### src/rtl/uart_ram_loader.sv
// rtl/uart_ram_loader.sv - 8N1 UART receiver that loads a length-prefixed big-endian word image into RAM.
// Optional LOADER_CHECKSUM_EN adds a trailing XOR checksum byte after the data words.
module uart_ram_loader #(
  parameter int unsigned CLK_HZ     = 12000000,
  parameter int unsigned BAUD       = 115200,
  parameter int unsigned ADDR_WIDTH = 12,
  parameter int unsigned BASE_ADDR  = 0
) (
  input  logic                  clk,
  input  logic                  reset,
  input  logic                  rx,
  output logic                  ram_w_en,
  output logic [ADDR_WIDTH-1:0] ram_addr,
  output logic [15:0]           ram_w_data,
  output logic                  cpu_hold,
  output logic                  busy,
  output logic                  load_done,
  output logic                  load_error
);

  localparam int unsigned CLKS_PER_BIT = CLK_HZ / BAUD;
  localparam int unsigned CW           = $clog2(CLKS_PER_BIT + 1);
  localparam logic [CW-1:0] BIT_LAST   = CW'(CLKS_PER_BIT - 1);
  localparam logic [CW-1:0] HALF_LAST  = CW'(CLKS_PER_BIT / 2 - 1);
  localparam logic [31:0] MAX_WORDS    = 32'((1 << ADDR_WIDTH) - BASE_ADDR);
  localparam logic [ADDR_WIDTH-1:0] BASE = ADDR_WIDTH'(BASE_ADDR);

  typedef enum logic [1:0] {RX_IDLE, RX_START, RX_DATA, RX_STOP} rx_state_t;

`ifdef LOADER_CHECKSUM_EN
  typedef enum logic [2:0] {HDR_HI, HDR_LO, DATA_HI, DATA_LO, WRITE, CHK, DONE, ERROR} ld_state_t;
  logic [7:0] csum;
`else
  typedef enum logic [2:0] {HDR_HI, HDR_LO, DATA_HI, DATA_LO, WRITE, DONE, ERROR} ld_state_t;
`endif

  rx_state_t   rx_state;
  logic        rx_meta, rx_s;
  logic [CW-1:0] rx_cnt;
  logic [2:0]  bit_idx;
  logic [7:0]  rx_shift;
  logic        byte_valid, frame_err;

  ld_state_t   ld_state;
  logic [7:0]  hdr_hi, word_hi;
  logic [15:0] words_left;
  logic [15:0] hdr_word;

  assign hdr_word = {hdr_hi, rx_shift};

  // Receiver: mid-bit sampling referenced to the synchronized start edge.
  always_ff @(posedge clk or negedge reset) begin
    if (!reset) begin
      rx_meta    <= 1'b1;
      rx_s       <= 1'b1;
      rx_state   <= RX_IDLE;
      rx_cnt     <= '0;
      bit_idx    <= '0;
      rx_shift   <= '0;
      byte_valid <= 1'b0;
      frame_err  <= 1'b0;
    end else begin
      rx_meta    <= rx;
      rx_s       <= rx_meta;
      byte_valid <= 1'b0;
      frame_err  <= 1'b0;
      case (rx_state)
        RX_IDLE: begin
          if (!rx_s) begin
            rx_state <= RX_START;
            rx_cnt   <= '0;
          end
        end
        RX_START: begin
          if (rx_cnt == HALF_LAST) begin
            rx_cnt  <= '0;
            bit_idx <= '0;
            rx_state <= rx_s ? RX_IDLE : RX_DATA;
          end else begin
            rx_cnt <= rx_cnt + 1'b1;
          end
        end
        RX_DATA: begin
          if (rx_cnt == BIT_LAST) begin
            rx_cnt   <= '0;
            rx_shift <= {rx_s, rx_shift[7:1]};
            if (bit_idx == 3'd7) rx_state <= RX_STOP;
            else                 bit_idx  <= bit_idx + 1'b1;
          end else begin
            rx_cnt <= rx_cnt + 1'b1;
          end
        end
        RX_STOP: begin
          if (rx_cnt == BIT_LAST) begin
            rx_cnt     <= '0;
            rx_state   <= RX_IDLE;
            byte_valid <= rx_s;
            frame_err  <= !rx_s;
          end else begin
            rx_cnt <= rx_cnt + 1'b1;
          end
        end
        default: rx_state <= RX_IDLE;
      endcase
    end
  end

  always_ff @(posedge clk or negedge reset) begin
    if (!reset) begin
      ld_state   <= HDR_HI;
      ram_w_en   <= 1'b0;
      ram_addr   <= BASE;
      ram_w_data <= '0;
      cpu_hold   <= 1'b1;
      busy       <= 1'b0;
      load_done  <= 1'b0;
      load_error <= 1'b0;
      hdr_hi     <= '0;
      word_hi    <= '0;
      words_left <= '0;
`ifdef LOADER_CHECKSUM_EN
      csum       <= '0;
`endif
    end else begin
      ram_w_en <= 1'b0;
      if (frame_err && ld_state != DONE && ld_state != ERROR) begin
        ld_state   <= ERROR;
        busy       <= 1'b0;
        load_error <= 1'b1;
      end else begin
        case (ld_state)
          HDR_HI: if (byte_valid) begin
            hdr_hi   <= rx_shift;
`ifdef LOADER_CHECKSUM_EN
            csum     <= rx_shift;
`endif
            ld_state <= HDR_LO;
          end
          HDR_LO: if (byte_valid) begin
`ifdef LOADER_CHECKSUM_EN
            csum <= csum ^ rx_shift;
`endif
            if (hdr_word == 16'd0) begin
              ld_state  <= DONE;
              load_done <= 1'b1;
              cpu_hold  <= 1'b0;
            end else if ({16'd0, hdr_word} > MAX_WORDS) begin
              ld_state   <= ERROR;
              load_error <= 1'b1;
            end else begin
              words_left <= hdr_word;
              busy       <= 1'b1;
              ld_state   <= DATA_HI;
            end
          end
          DATA_HI: if (byte_valid) begin
            word_hi  <= rx_shift;
`ifdef LOADER_CHECKSUM_EN
            csum     <= csum ^ rx_shift;
`endif
            ld_state <= DATA_LO;
          end
          DATA_LO: if (byte_valid) begin
            ram_w_en   <= 1'b1;
            ram_w_data <= {word_hi, rx_shift};
`ifdef LOADER_CHECKSUM_EN
            csum       <= csum ^ rx_shift;
`endif
            ld_state   <= WRITE;
          end
          // Strobe cycle: advance the address once the word has been presented.
          WRITE: begin
            ram_addr   <= ram_addr + 1'b1;
            words_left <= words_left - 1'b1;
            if (words_left == 16'd1) begin
`ifdef LOADER_CHECKSUM_EN
              ld_state  <= CHK;
`else
              ld_state  <= DONE;
              busy      <= 1'b0;
              load_done <= 1'b1;
              cpu_hold  <= 1'b0;
`endif
            end else begin
              ld_state <= DATA_HI;
            end
          end
`ifdef LOADER_CHECKSUM_EN
          CHK: if (byte_valid) begin
            busy <= 1'b0;
            if (rx_shift == csum) begin
              ld_state  <= DONE;
              load_done <= 1'b1;
              cpu_hold  <= 1'b0;
            end else begin
              ld_state   <= ERROR;
              load_error <= 1'b1;
            end
          end
`endif
          default: ;
        endcase
      end
    end
  end

endmodule

### config.mk
export PLATFORM = ihp-sg13g2
export DESIGN_NAME = uart_ram_loader
export DESIGN_NICKNAME = d
export VERILOG_FILES = /design/src/rtl/uart_ram_loader.sv
export SDC_FILE = /design/constraint.sdc
export NUM_CORES = 1
export LEC_CHECK = 0
export BUFFER_PORTS_ARGS = -buffer_cell sg13g2_buf_2
export CORE_UTILIZATION = 55
export DETAILED_ROUTE_END_ITERATION = 12
export GPL_ROUTABILITY_DRIVEN = 0
export PLACE_DENSITY_LB_ADDON = 0.08
export SLEW_MARGIN = 15
export SYNTH_ARGS = -nofsm -noshare
export SYNTH_HDL_FRONTEND = slang
export SYNTH_SLANG_ARGS = --single-unit
### constraint.sdc
create_clock -name clk -period 2.1 [get_ports clk]
set_input_delay 0.42 -clock clk [delete_from_list [all_inputs] [get_ports clk]]
set_output_delay 0.42 -clock clk [all_outputs]
set_load 0.1 [all_outputs]
**Word-level counts from Yosys, hierarchy flattened**

Index checks and enable logic that the tools add are counted.
W data, S select, Z words.

- Add/sub/neg operators: 4
- $mul: 0
- Div/mod/pow operators: 0
- $lt $le $gt $ge: 1
- Equality and inequality tests: 32
- Shifts and indexed selects: 0
- Muxes and demuxes: 53
- Bitwise logic cells: 1
- Reduce and logical (&&, ||, !) cells: 26

Operators with widths:

| kind | number |
|---|---|
| $mux W16 | 3 |
| $mux W3 | 11 |
| $pmux W16 S2 | 1 |
| $ne A3 B3 Y1 const B | 9 |
| $reduce_and A5 Y1 | 5 |
| $ne A2 B2 Y1 const B | 12 |
| $mux W1 | 22 |
| $mux W7 | 3 |
| $pmux W7 S3 | 1 |
| $eq A16 B1 Y1 const B | 1 |
| $gt A16 B13 Y1 const B | 1 |
| $logic_not A16 Y1 | 1 |
| $sub A16 B1 Y16 const B | 1 |
| $pmux W3 S5 | 1 |
| $add A12 B1 Y12 const B | 1 |
| $mux W2 | 6 |
| $reduce_bool A2 Y1 | 5 |
| $reduce_and A3 Y1 | 3 |
| $pmux W2 S4 | 1 |
| $reduce_and A4 Y1 | 2 |
| $add A7 B1 Y7 const B | 1 |
| $eq A7 B6 Y1 const B | 1 |
| $eq A7 B7 Y1 const B | 1 |
| $eq A3 B2 Y1 const B | 2 |
| other kinds (16) | 22 |

- Register bits after elaboration: 92
- Latch bits: 0
- RAM bits: 0
- Bits in read-only memories: 0
- Input bits: 3
- Word-level logic and storage cells: 136
- Memories kept: 0

**Longest topological paths before layout**

Gate-level depths: netlist (run 1).

- Depth in word-level cells: 6
- Depth in mapped cells: 9

**Worst setup path before layout (run 1)**

OpenSTA, ideal clock, no wires.

- Path kind: flip-flop to flip-flop
- From: reg ram_addr[0]
- To: reg ram_addr[11]
- Library setup time: 0.137 ns
- Data arrival time: 1.349 ns
- Path slack: 0.614 ns
- Cell stages (with the launch flop): 8
- Path buffers: 1
- Period minus slack after synthesis: 1.486 ns
- Cell sequence: dfrbpq_1 > nand3b_1 > or4_1 > nor2_2 > and2_1 > buf_2 > nand4_1 > xnor2_1

- Word-level cells in the longest chain between the ends: 1

RTL lines:

| item | line | source |
|---|---|---|
| from (decl) | 13 | `output logic [ADDR_WIDTH-1:0] ram_addr,` |
| from (signal assigned) | 173 | `ram_addr <= ram_addr + 1'b1;` |
| $add A12 B1 Y12 | 173 |  |

No other way between the ends.
A chain may end at the register's enable or synchronous reset.

**Final worst setup path (run 1)**

- From: reg rx_shift[0]
- To: reg words_left[3]

- Word-level cells in the longest chain between the ends: 3
- Elaborated cells between the ends (all ways): 5
- Those cells by class: order compare: 1; eq/ne: 2; reduce/logical: 2

RTL lines:

| item | line | source |
|---|---|---|
| from (decl) | 41 | `logic [7:0] rx_shift;` |
| from (signal assigned) | 86 | `rx_shift <= {rx_s, rx_shift[7:1]};` |
| $gt A16 B13 Y1 or $logic_not A16 Y1 (tied branches) | 147, 143 |  |
| $ne A2 B2 Y1 (no source line) | - |  |
| $reduce_and A5 Y1 (no source line) (*) | - |  |
| to (signal assigned) | 151 | `words_left <= hdr_word;` |
| to (signal assigned) | 174 | `words_left <= words_left - 1'b1;` |
| to (decl) | 46 | `logic [15:0] words_left;` |

Mark *: on every way between the ends. The rest lies on a longest branch, timed or not.

==> metrics.md, run 1 <==
| Metric | Value |
|---|---|
| Outcome | finished with violations |
| Failing checks | max-fanout violations |
| Synth Instances | 427 |
| Area contributors post-synth | dfrbpq_1 55%, mux2_1 9.0%, o21ai_1 4.9% |
| Crit path from | rx_shift[0] |
| Net Count, Synth | 430 |
| WL Metal3 | 5.76 mm |
| Compound-Gate Fraction of Synth Area | 9.70% |
| CTS tree | built |
| Ports | 36 |
| Largest net degree at the start of global routing | 17 |
| Detailed Routing Iterations Pass 1 | 4 |
| DIE WIDTH | 158 um |
| Area of the multi-input gates | 0.00318 mm^2 |
| Fin crit share | 71.3% |
| GR Util Metal2 | 17.8% |
| Resize count post-CTS | 0 |
| Grt total ovfl | 0 |
| DRT Metal2 WL | 6.28 mm |
| XOR/XNOR Fraction of Synth Area | 2.81% |
| Simple logic cell fraction of the synthesized area | 16.2% |
| Metal4 GRT Util | 0.129% |
| Synth top area share | 54.5% |
| Finish-stage setup viols | 0 |
| Max-Slew Margin vs Limit | 85.4% |
| CTS sink cnt | 92 |
| Remaining antenna violation count | 0 |
| Pwr per Cell Area | 406 mW/mm^2 |
| Synth unique cells | 38 |
| Via density | 6.61 |
| Worst-path maximum fanout | 8 |
| Hold Buf Count CTS | 0 |
| Setup TNS | 0 ns |
| Clk_skew | 0.00457 ns |
| Hold Path End | rx_meta |
| Mux contribution to synthesized area | 9.72% |
| H-Tree Level Count | 4 |
| Crit Path Category | register to register |
| Clock latency at the later pin of the worst-skew pair | 0.33 ns |
| Main combinational cell family by area after synthesis | simple AND/OR/NAND/NOR gates |
| Initial Utilization | 56.1% |
| Antenna Diode Count | 0 |
| DRC viols | 0 |
| Port buffer count | 35 |
| Min cycle time layout | 1.50 ns |
| FF-to-FF path depth | 7 |
| Leak | 421 nW |
| Most used routing layer | Metal2 |
| Mapped Avg Cell Area | 19.4 um^2 |
| Register area | 0.00451 mm^2 |
| Crit path DAT | 1.69 ns |
| CTS Buffer Depth | 2 |
| Metal3 GRT Util | 12.2% |
| DIE HEIGHT | 158 um |
| Most numerous cell in the Yosys netlist | dfrbpq_1 |
| Share of post-route cells with drive strength above 1 | 14.6% |
| Mapped Area | 0.00827 mm^2 |
| Yosys top cell by area | dfrbpq_1 |
| Root buf cell | buf_4 |
| Top_reg_cell synth | dfrbpq_1 |
| Initial antenna violation count | 0 |
| Register area share after synthesis | 54.5% |
| Worst r2r src | rx_shift[0] |
| Slew at the pin closest to its max-slew limit | 0.366 ns |
| Clock-pin slew on the worst setup and hold paths | 0.03 ns |
| Yosys warns | 1 |
| Max Freq | 668 MHz |
| Area of the core | 0.0147 mm^2 |
| CTS Buf Count | 17 |
| First-pass GRT wire length | 21.1 mm |
| CP endpoint kind | register |
| CP required | 2.30 ns |
| Nets | 487 |
| Worst hold path class | primary input to register |
| Final hold violation count | 0 |
| Max VDD drop | 0.00461 V |
| Post-DP HPWL | 9.29 mm |
| Pins over their fanout limit | 1 |
| Hold Path Depth | 2 |
| Initial DRC Count | 184 |
| Num tapcells | 0 |
| Metal4 wire length | 418 um |
| Register bit total from synthesis | 92 |
| CP Launch Type | register |
| Vias in the first global route | 3409 |
| WHS | 0.194 ns |
| Synth-to-Final Area Change | 6.14% |
| Die ar. | 0.0248 mm^2 |
| Post-CTS Setup Bufs | 0 |
| Routed WL per cell | 25.6 um |
| Final Power | 0.00356 W |
| Max Slew Vio Count | 0 |
| Routed WL | 12.5 mm |
| Reg-to-Reg End | words_left[3] |
| Fill count | 766 |
| Total track usage | 7.36% |
| Reg2reg setup slack | 0.60 ns |
| HP Start | rx |
| Site Rows | 32 |
| MaxCap Viol Count | 0 |
| RSZ-0062 raised after global routing | no |
| Via count | 3211 |
| Leading cell types by count after synthesis | 92 x dfrbpq_1, 45 x o21ai_1, 41 x mux2_1 |
==> final cells by class <==
cell class                      count  area share (%)
Sequential cell                    92            51.4
Inverter                           20            1.26
Multi-Input combinational cell    284            36.2
Timing Repair Buffer               69            6.49
Clock inverter                      4           0.248
Clock buffer                       17            4.47
==> metal layers <==
layer / part of all wire [%] / vias up
Metal5: 0 / -
Metal4: 3.4 / 0
Metal2: 50 / 1460
Metal1: - / 1676
Metal3: 46 / 75
==> metrics by stage <==
step / util, % / cell area, um^2 / std cells / worst slack [ns]
global placement: 56.7 / 8360 / 465 / 0.653
floorplan: - / 8270 / 427 / 0.614
CTS: 59.5 / 8780 / 486 / 0.598
finish: 59.5 / 8780 / 486 / 0.602
global route: 59.5 / 8780 / 486 / 0.478
detailed placement: 56.7 / 8360 / 465 / 0.609
==> critical path, cell delays in order (launching register included) <==
cell	delay [ns]
dfrbpq_1	0.26
nor4_2	0.21
nand2_2	0.10
mux2_2	0.16
o21ai_1	0.24
buf_1	0.23
o21ai_1	0.11
o21ai_1	0.06
==> flip-flops by register name (all words and copies together), names as in the netlist <==
signal      count
busy            1
ram_addr       12
cpu_hold        1
rx_cnt          7
ld_state        3
rx_meta         1
rx_shift        8
rx_state        2
byte_valid      1
ram_w_en        1
frame_err       1
rx_s            1
word_hi         8
load_done       1
words_left     16
bit_idx         3
ram_w_data     16
hdr_hi          8
load_error      1
==> how the worst max path moves through the flow <==
stage	cells after the start	slack (ns)	endpoint
after floorplan	7	0.61	ram_addr[11]
after global placement	7	0.65	words_left[8]
after detailed placement	7	0.61	words_left[8]
after CTS	7	0.60	words_left[8]
after global routing	7	0.48	words_left[3]
final	7	0.60	words_left[3]
==> where the power goes <==
group          switching [W]  internal (W)
clock network       0.000418      0.000580
logic              0.0000892     0.0000428
registers          0.0000202       0.00241
total               0.000528       0.00304
==> cell families after synthesis <==
logic type | after synthesis
AOI/OAI and AO/OA | 84
xor gates and xnor gates | 16
buffers and inverters | 51
DFF | 92
muxes | 44
and+or+nand+nor | 140
==> placed cells by master, fill, tap and decap left out, types with 7 or more instances in the layout <==
master    netlist  final
nor3_1         13     13
mux2_1         41     41
nand3_1        14     14
inv_1          19     23
buf_2          11     38
xnor2_1         9      9
dfrbpq_1       92     92
a21oi_1        25     25
nor4_1         10     10
o21ai_1        45     45
buf_1           5     31
a22oi_1         8      8
nand2_1        26     26
xor2_1          7      7
nor2_1         27     27
and2_1          7      7
buf_8          10     16
nand2b_1       11     11
nand4_1         9      9
No activity file was read; power rests on OpenSTA's default activity.
==> run 2: changes to the inputs <==
--- a/config.mk
+++ b/config.mk
@@ -6,7 +6,7 @@
 export NUM_CORES = 1
 export LEC_CHECK = 0
 export BUFFER_PORTS_ARGS = -buffer_cell sg13g2_buf_2
-export CORE_UTILIZATION = 55
+export CORE_UTILIZATION = 54
 export DETAILED_ROUTE_END_ITERATION = 12
 export GPL_ROUTABILITY_DRIVEN = 0
 export PLACE_DENSITY_LB_ADDON = 0.08
==> constraint.sdc (replaced) <==
create_clock -name clk -period 1.29 [get_ports clk]
set_input_delay 0.258 -clock clk [delete_from_list [all_inputs] [get_ports clk]]
set_output_delay 0.258 -clock clk [all_outputs]
set_load 0.1 [all_outputs]
==> metrics.md, run 2 (synthesis results as in run 1) <==
| Metric | Value |
|---|---|
| Outcome | finished with violations (unchanged) |
| Failing checks | max-fanout violations (unchanged) |
| CP required | 1.52 ns (was 2.30 ns) |
| Pwr per Cell Area | 637 mW/mm^2 (was 406 mW/mm^2) |
| Grt total ovfl | 0 (unchanged) |
| CTS Buf Count | 17 (unchanged) |
| Post-DP Area | 0.00873 mm^2 (was 0.00836 mm^2) |
| CTS Buffer Depth | 2 (unchanged) |
| Max Freq | 798 MHz (was 668 MHz) |
| Routed WL per cell | 24.5 um (was 25.6 um) |
| Via count | 3363 (was 3211) |
| Crit Path Category | register to register (unchanged) |
| Reg2reg setup slack | 0.04 ns (was 0.60 ns) |
| CP Launch Type | register (unchanged) |
| Num tapcells | 0 (unchanged) |
| CTS sink cnt | 92 (unchanged) |
| Share of post-route cells with drive strength above 1 | 19.1% (was 14.6%) |
| Inst Count DP | 501 (was 465) |
| Area of the core | 0.0149 mm^2 (was 0.0147 mm^2) |
| Root buf cell | buf_4 (unchanged) |
| Initial DRC Count | 202 (was 184) |
| H-Tree Level Count | 4 (unchanged) |
| Final hold violation count | 0 (unchanged) |
| Fin crit share | 97.2% (was 71.3%) |
| Initial Utilization | 55.4% (was 56.1%) |
| Clock-pin slew on the worst setup and hold paths | 0.04 ns (was 0.03 ns) |
| Site Rows | 32 (unchanged) |
| Initial antenna violation count | 0 (unchanged) |
| Via density | 6.23 (was 6.61) |
| Reg-to-Reg End | words_left[8] (was words_left[3]) |
| CP endpoint kind | register (unchanged) |
| Synth-to-Final Area Change | 13.1% (was 6.14%) |
| Worst r2r src | hdr_hi[3] (was rx_shift[0]) |
| Die ar. | 0.0252 mm^2 (was 0.0248 mm^2) |
| Max Slew Vio Count | 0 (unchanged) |
| Post-DP HPWL | 9.80 mm (was 9.29 mm) |
| Max VDD drop | 0.00545 V (was 0.00461 V) |
| Clock latency at the later pin of the worst-skew pair | 0.34 ns (was 0.33 ns) |
| Routed WL | 13.2 mm (was 12.5 mm) |
| Nets | 530 (was 487) |
| Ports | 36 (unchanged) |
| Crit path from | hdr_hi[3] (was rx_shift[0]) |
| WHS | 0.0289 ns (was 0.194 ns) |
| Post-Layout Cell Count | 540 (was 486) |
| MaxCap Viol Count | 0 (unchanged) |
| Fill count | 741 (was 766) |
| FF-to-FF path depth | 8 (was 7) |
| Worst setup endpoint | words_left[8] (was words_left[3]) |
| First-pass GRT wire length | 21.6 mm (was 21.1 mm) |
| Top flop regs | ram_w_data (16), words_left (16), ram_addr (12) (unchanged) |
| DRC viols | 0 (unchanged) |
| Total track usage | 7.28% (was 7.36%) |
| DIE HEIGHT | 159 um (was 158 um) |
| Worst-path maximum fanout | 8 (unchanged) |
| DIE WIDTH | 159 um (was 158 um) |
| Slew at the pin closest to its max-slew limit | 0.240 ns (was 0.366 ns) |
| Antenna Diode Count | 0 (unchanged) |
| Final core occ | 62.6% (was 59.5%) |
| Leak | 406 nW (was 421 nW) |
| Largest net degree at the start of global routing | 17 (unchanged) |
| Hold Buf Count CTS | 0 (unchanged) |
| Max-Slew Margin vs Limit | 90.4% (was 85.4%) |
| Clk_skew | 0.00858 ns (was 0.00457 ns) |
| Port buffer count | 35 (unchanged) |
| Crit path DAT | 1.48 ns (was 1.69 ns) |
| Worst hold path class | primary input to register (unchanged) |
| Final Cell Area | 0.00935 mm^2 (was 0.00878 mm^2) |
| Most frequent cells in the layout | 84 x dfrbpq_1, 68 x buf_1, 48 x buf_2, 45 x o21ai_1, 41 x mux2_1 (was 92 x dfrbpq_1, 45 x o21ai_1, 41 x mux2_1, 38 x buf_2, 31 x buf_1) |
| Min cycle time layout | 1.25 ns (was 1.50 ns) |
| Detailed Routing Iterations Pass 1 | 4 (unchanged) |
| RSZ-0062 raised after global routing | yes (was no) |
| Pins over their fanout limit | 1 (unchanged) |
| CTS tree | built (unchanged) |
| Remaining antenna violation count | 0 (unchanged) |
| Commonest non-fill, non-tap cell in the layout | dfrbpq_1 (unchanged) |
| Finish-stage setup viols | 0 (unchanged) |
| Vias in the first global route | 3465 (was 3409) |
[run 2: cell types whose count changed in the layout (fill, tap and decap cells not counted), moves of 6 or more]
cell	change
buf_1	+37
buf_2	+10
dfrbpq_1	-8
dfrbpq_2	+8
buf_8	+6
[run 2: worst min-delay path by stage]
stage | endpoint | cells after the start | from
after global placement | rx_s | 0 | rx_meta
after global routing | rx_meta | 2 | rx
after detailed placement | rx_s | 0 | rx_meta
after floorplan | rx_s | 0 | rx_meta
after CTS | rx_meta | 2 | rx
final | rx_meta | 2 | rx
[run 2: area by class of cell]
type	count	area, um^2	area share [%]
clock inverters	4	21.8	0.233
repair buffers	112	1010	10.8
inverters	20	111	1.18
multi-input cells	284	3220	34.4
flip-flops and latches	92	4520	48.4
clock buffers	28	472	5.05
[run 2: power by group]
part / internal, W / switching, W
logic: 0.0000759 / 0.000144
clock network: 0.00104 / 0.000736
registers: 0.00393 / 0.0000353
[run 2: layer usage]
metal | vias to the layer above | global-route usage, % | routed length (um)
Metal5 | - | 0 | 0
Metal4 | 0 | 0 | 142
Metal3 | 28 | 12.3 | 6190
Metal2 | 1557 | 17.4 | 6890
Metal1 | 1778 | - | -
[run 2: critical path, cell delays in order (launching register included)]
cell and delay (ns):
dfrbpq_2 0.19, nor4_2 0.20, buf_1 0.11, nand2b_1 0.09, nand2_2 0.06, o21ai_1 0.18, buf_4 0.18, nor2_2 0.03
a21o_1 0.10
[run 2: what timing repair did]
action                                  CTS  global route
setup buffers                             0             7
endpoints found under the setup margin    0            22
hold endpoints to repair                  0             0
gates resized for setup                   0            15
[run 2: per-stage QoR]
stage	setup TNS [ns]	worst slack, ns	total power (W)
2_1_floorplan	-0.0157	-0.0157	0.00414
3_3_place_gp	0	0.0667	0.00421
3_5_place_dp	0	0.00545	0.00422
4_1_cts	0	0.000900	0.00599
5_1_grt	-0.300	-0.0480	0.00615
6_report	0	0.0365	0.00596
==> run 3: changes to the inputs <==
--- a/config.mk
+++ b/config.mk
@@ -6,7 +6,9 @@
 export NUM_CORES = 1
 export LEC_CHECK = 0
 export BUFFER_PORTS_ARGS = -buffer_cell sg13g2_buf_2
-export CORE_UTILIZATION = 54
+export CELL_PAD_IN_SITES_DETAIL_PLACEMENT = 1
+export CELL_PAD_IN_SITES_GLOBAL_PLACEMENT = 1
+export CORE_UTILIZATION = 45
 export DETAILED_ROUTE_END_ITERATION = 12
 export GPL_ROUTABILITY_DRIVEN = 0
 export PLACE_DENSITY_LB_ADDON = 0.08
==> metrics.md, run 3 (synthesis results as in run 1) <==
| Metric | Value |
|---|---|
| Final core occ | 53.0% (was 62.6%) |
| Antenna Diode Count | 0 (unchanged) |
| Die ar. | 0.0291 mm^2 (was 0.0252 mm^2) |
| Grt total ovfl | 0 (unchanged) |
| First-pass GRT wire length | 24.0 mm (was 21.6 mm) |
| Remaining antenna violation count | 0 (unchanged) |
| Clock latency at the later pin of the worst-skew pair | 0.34 ns (about the same) |
| Max VDD drop | 0.00647 V (was 0.00545 V) |
| Min cycle time layout | 1.23 ns (was 1.25 ns) |
| Final hold violation count | 0 (unchanged) |
| Crit Path Category | register to register (unchanged) |
| Port buffer count | 35 (unchanged) |
| Most frequent cells in the layout | 85 x dfrbpq_1, 83 x buf_1, 47 x buf_2, 45 x o21ai_1, 41 x mux2_1 (was 84 x dfrbpq_1, 68 x buf_1, 48 x buf_2, 45 x o21ai_1, 41 x mux2_1) |
| Outcome | finished with violations (unchanged) |
| Failing checks | max-fanout violations (unchanged) |
| Pins over their fanout limit | 1 (unchanged) |
| Max-Slew Margin vs Limit | 87.6% (was 90.4%) |
| Commonest non-fill, non-tap cell in the layout | dfrbpq_1 (unchanged) |
| Via density | 6.25 (was 6.23) |
| Site Rows | 35 (was 32) |
| Slew at the pin closest to its max-slew limit | 0.311 ns (was 0.240 ns) |
| Max Freq | 812 MHz (was 798 MHz) |
| CTS Buffer Depth | 2 (unchanged) |
| MaxCap Viol Count | 0 (unchanged) |
| Fill count | 1160 (was 741) |
| Largest net degree at the start of global routing | 17 (unchanged) |
| Via count | 3467 (was 3363) |
| Initial DRC Count | 136 (was 202) |
| Ports | 36 (unchanged) |
| Num tapcells | 0 (unchanged) |
| Routed WL per cell | 26.6 um (was 24.5 um) |
| CP required | 1.52 ns (about the same) |
| H-Tree Level Count | 4 (unchanged) |
| CTS Buf Count | 17 (unchanged) |
| DRC viols | 0 (unchanged) |
| CP endpoint kind | register (unchanged) |
| Max Slew Vio Count | 0 (unchanged) |
| DIE WIDTH | 171 um (was 159 um) |
| Nets | 545 (was 530) |
| Total track usage | 7.21% (was 7.28%) |
| Initial antenna violation count | 0 (unchanged) |
| Worst-path maximum fanout | 4 (was 8) |
| Share of post-route cells with drive strength above 1 | 18.4% (was 19.1%) |
| Finish-stage setup viols | 0 (unchanged) |
| Area of the core | 0.0178 mm^2 (was 0.0149 mm^2) |
| Synth-to-Final Area Change | 14.4% (was 13.1%) |
| CTS sink cnt | 92 (unchanged) |
| Worst hold path class | primary input to async pin (was primary input to register) |
| Post-DP HPWL | 11.3 mm (was 9.80 mm) |
| Initial Utilization | 46.3% (was 55.4%) |
| Vias in the first global route | 3767 (was 3465) |
| Crit path DAT | 1.46 ns (was 1.48 ns) |
| Routed WL | 14.7 mm (was 13.2 mm) |
| WHS | 0.163 ns (was 0.0289 ns) |
| RSZ-0062 raised after global routing | yes (unchanged) |
| CP Launch Type | register (unchanged) |
| Leak | 527 nW (was 406 nW) |
| DIE HEIGHT | 171 um (was 159 um) |
| Fin crit share | 95.5% (was 97.2%) |
| Root buf cell | buf_4 (unchanged) |
| Detailed Routing Iterations Pass 1 | 4 (unchanged) |
| Clock-pin slew on the worst setup and hold paths | 0.04 ns (about the same) |
| Pwr per Cell Area | 634 mW/mm^2 (was 637 mW/mm^2) |
| Clk_skew | 0.00676 ns (was 0.00858 ns) |
| CTS tree | built (unchanged) |
| Top flop regs | ram_w_data (16), words_left (16), ram_addr (12) (unchanged) |
run 3: layer usage:
layer	up-vias	wire (um)	GRT usage (%)
Metal1	1812	-	-
Metal2	1614	7970	17.9
Metal3	41	6590	11.6
Metal4	0	174	0
Metal5	-	0	0
run 3: worst max-delay path, stage by stage, from the launching register on:
cell	delay [ns]
dfrbpq_2	0.19
nor4_2	0.20
and4_1	0.18
mux2_2	0.11
o21ai_1	0.06
buf_2	0.11
a21o_1	0.14
a21o_1	0.12
run 3: where the power goes:
part	total, W	internal, W	switching [W]
sequential	0.00397	0.00393	0.0000390
combinational	0.000236	0.0000828	0.000153
clock	0.00179	0.00104	0.000753
total	0.00600	0.00505	0.000944
run 3: repair_timing:
item / 4_1_cts / 5_1_grt
resized for setup: 0 / 17
setup buffers: 3 / 3
hold endpoints to repair: 0 / 1
endpoints found under the setup margin: 13 / 33
pin swaps: 1 / 11
hold buffers: 0 / 1
run 3: worst paths after layout:
| kind | from | endpoint | slack (ns) | cells past startpoint |
|---|---|---|---|---|
| setup / recovery | rx_shift[2] | words_left[8] | 0.06 | 7 |
| hold / removal | reset | rx_cnt[2] | 0.16 | 1 |
| setup reg to reg | rx_shift[2] | words_left[8] | 0.06 | 7 |
| hold reg to reg | rx_meta | rx_s | 0.20 | 0 |
| max in group asynchronous | reset | rx_state[0] | 0.73 | 3 |
| min in group clk | rx_meta | rx_s | 0.20 | 0 |
run 3: final cells by class:
class,count,area [um^2],share of cell area [%]
sequential,92,4520,47.8
clock buffer,28,472,4.99
clock inverter,4,21.8,0.230
multi-input combinational,284,3230,34.2
inverter,20,111,1.17
timing repair buffer,127,1100,11.7
run 3: through the flow:
stage | setup slack [ns] | area [um^2] | std cells | setup TNS, ns | power (W)
2_1_floorplan | -0.0157 | 8280 | 427 | -0.0157 | 0.00414
3_3_place_gp | -0.00393 | 8800 | 516 | -0.0203 | 0.00423
3_5_place_dp | -0.0218 | 8800 | 516 | -0.117 | 0.00424
4_1_cts | 0.00189 | 9320 | 551 | 0 | 0.00603
5_1_grt | -0.0421 | 9460 | 555 | -0.180 | 0.00618
6_report | 0.0580 | 9460 | 555 | 0 | 0.00600
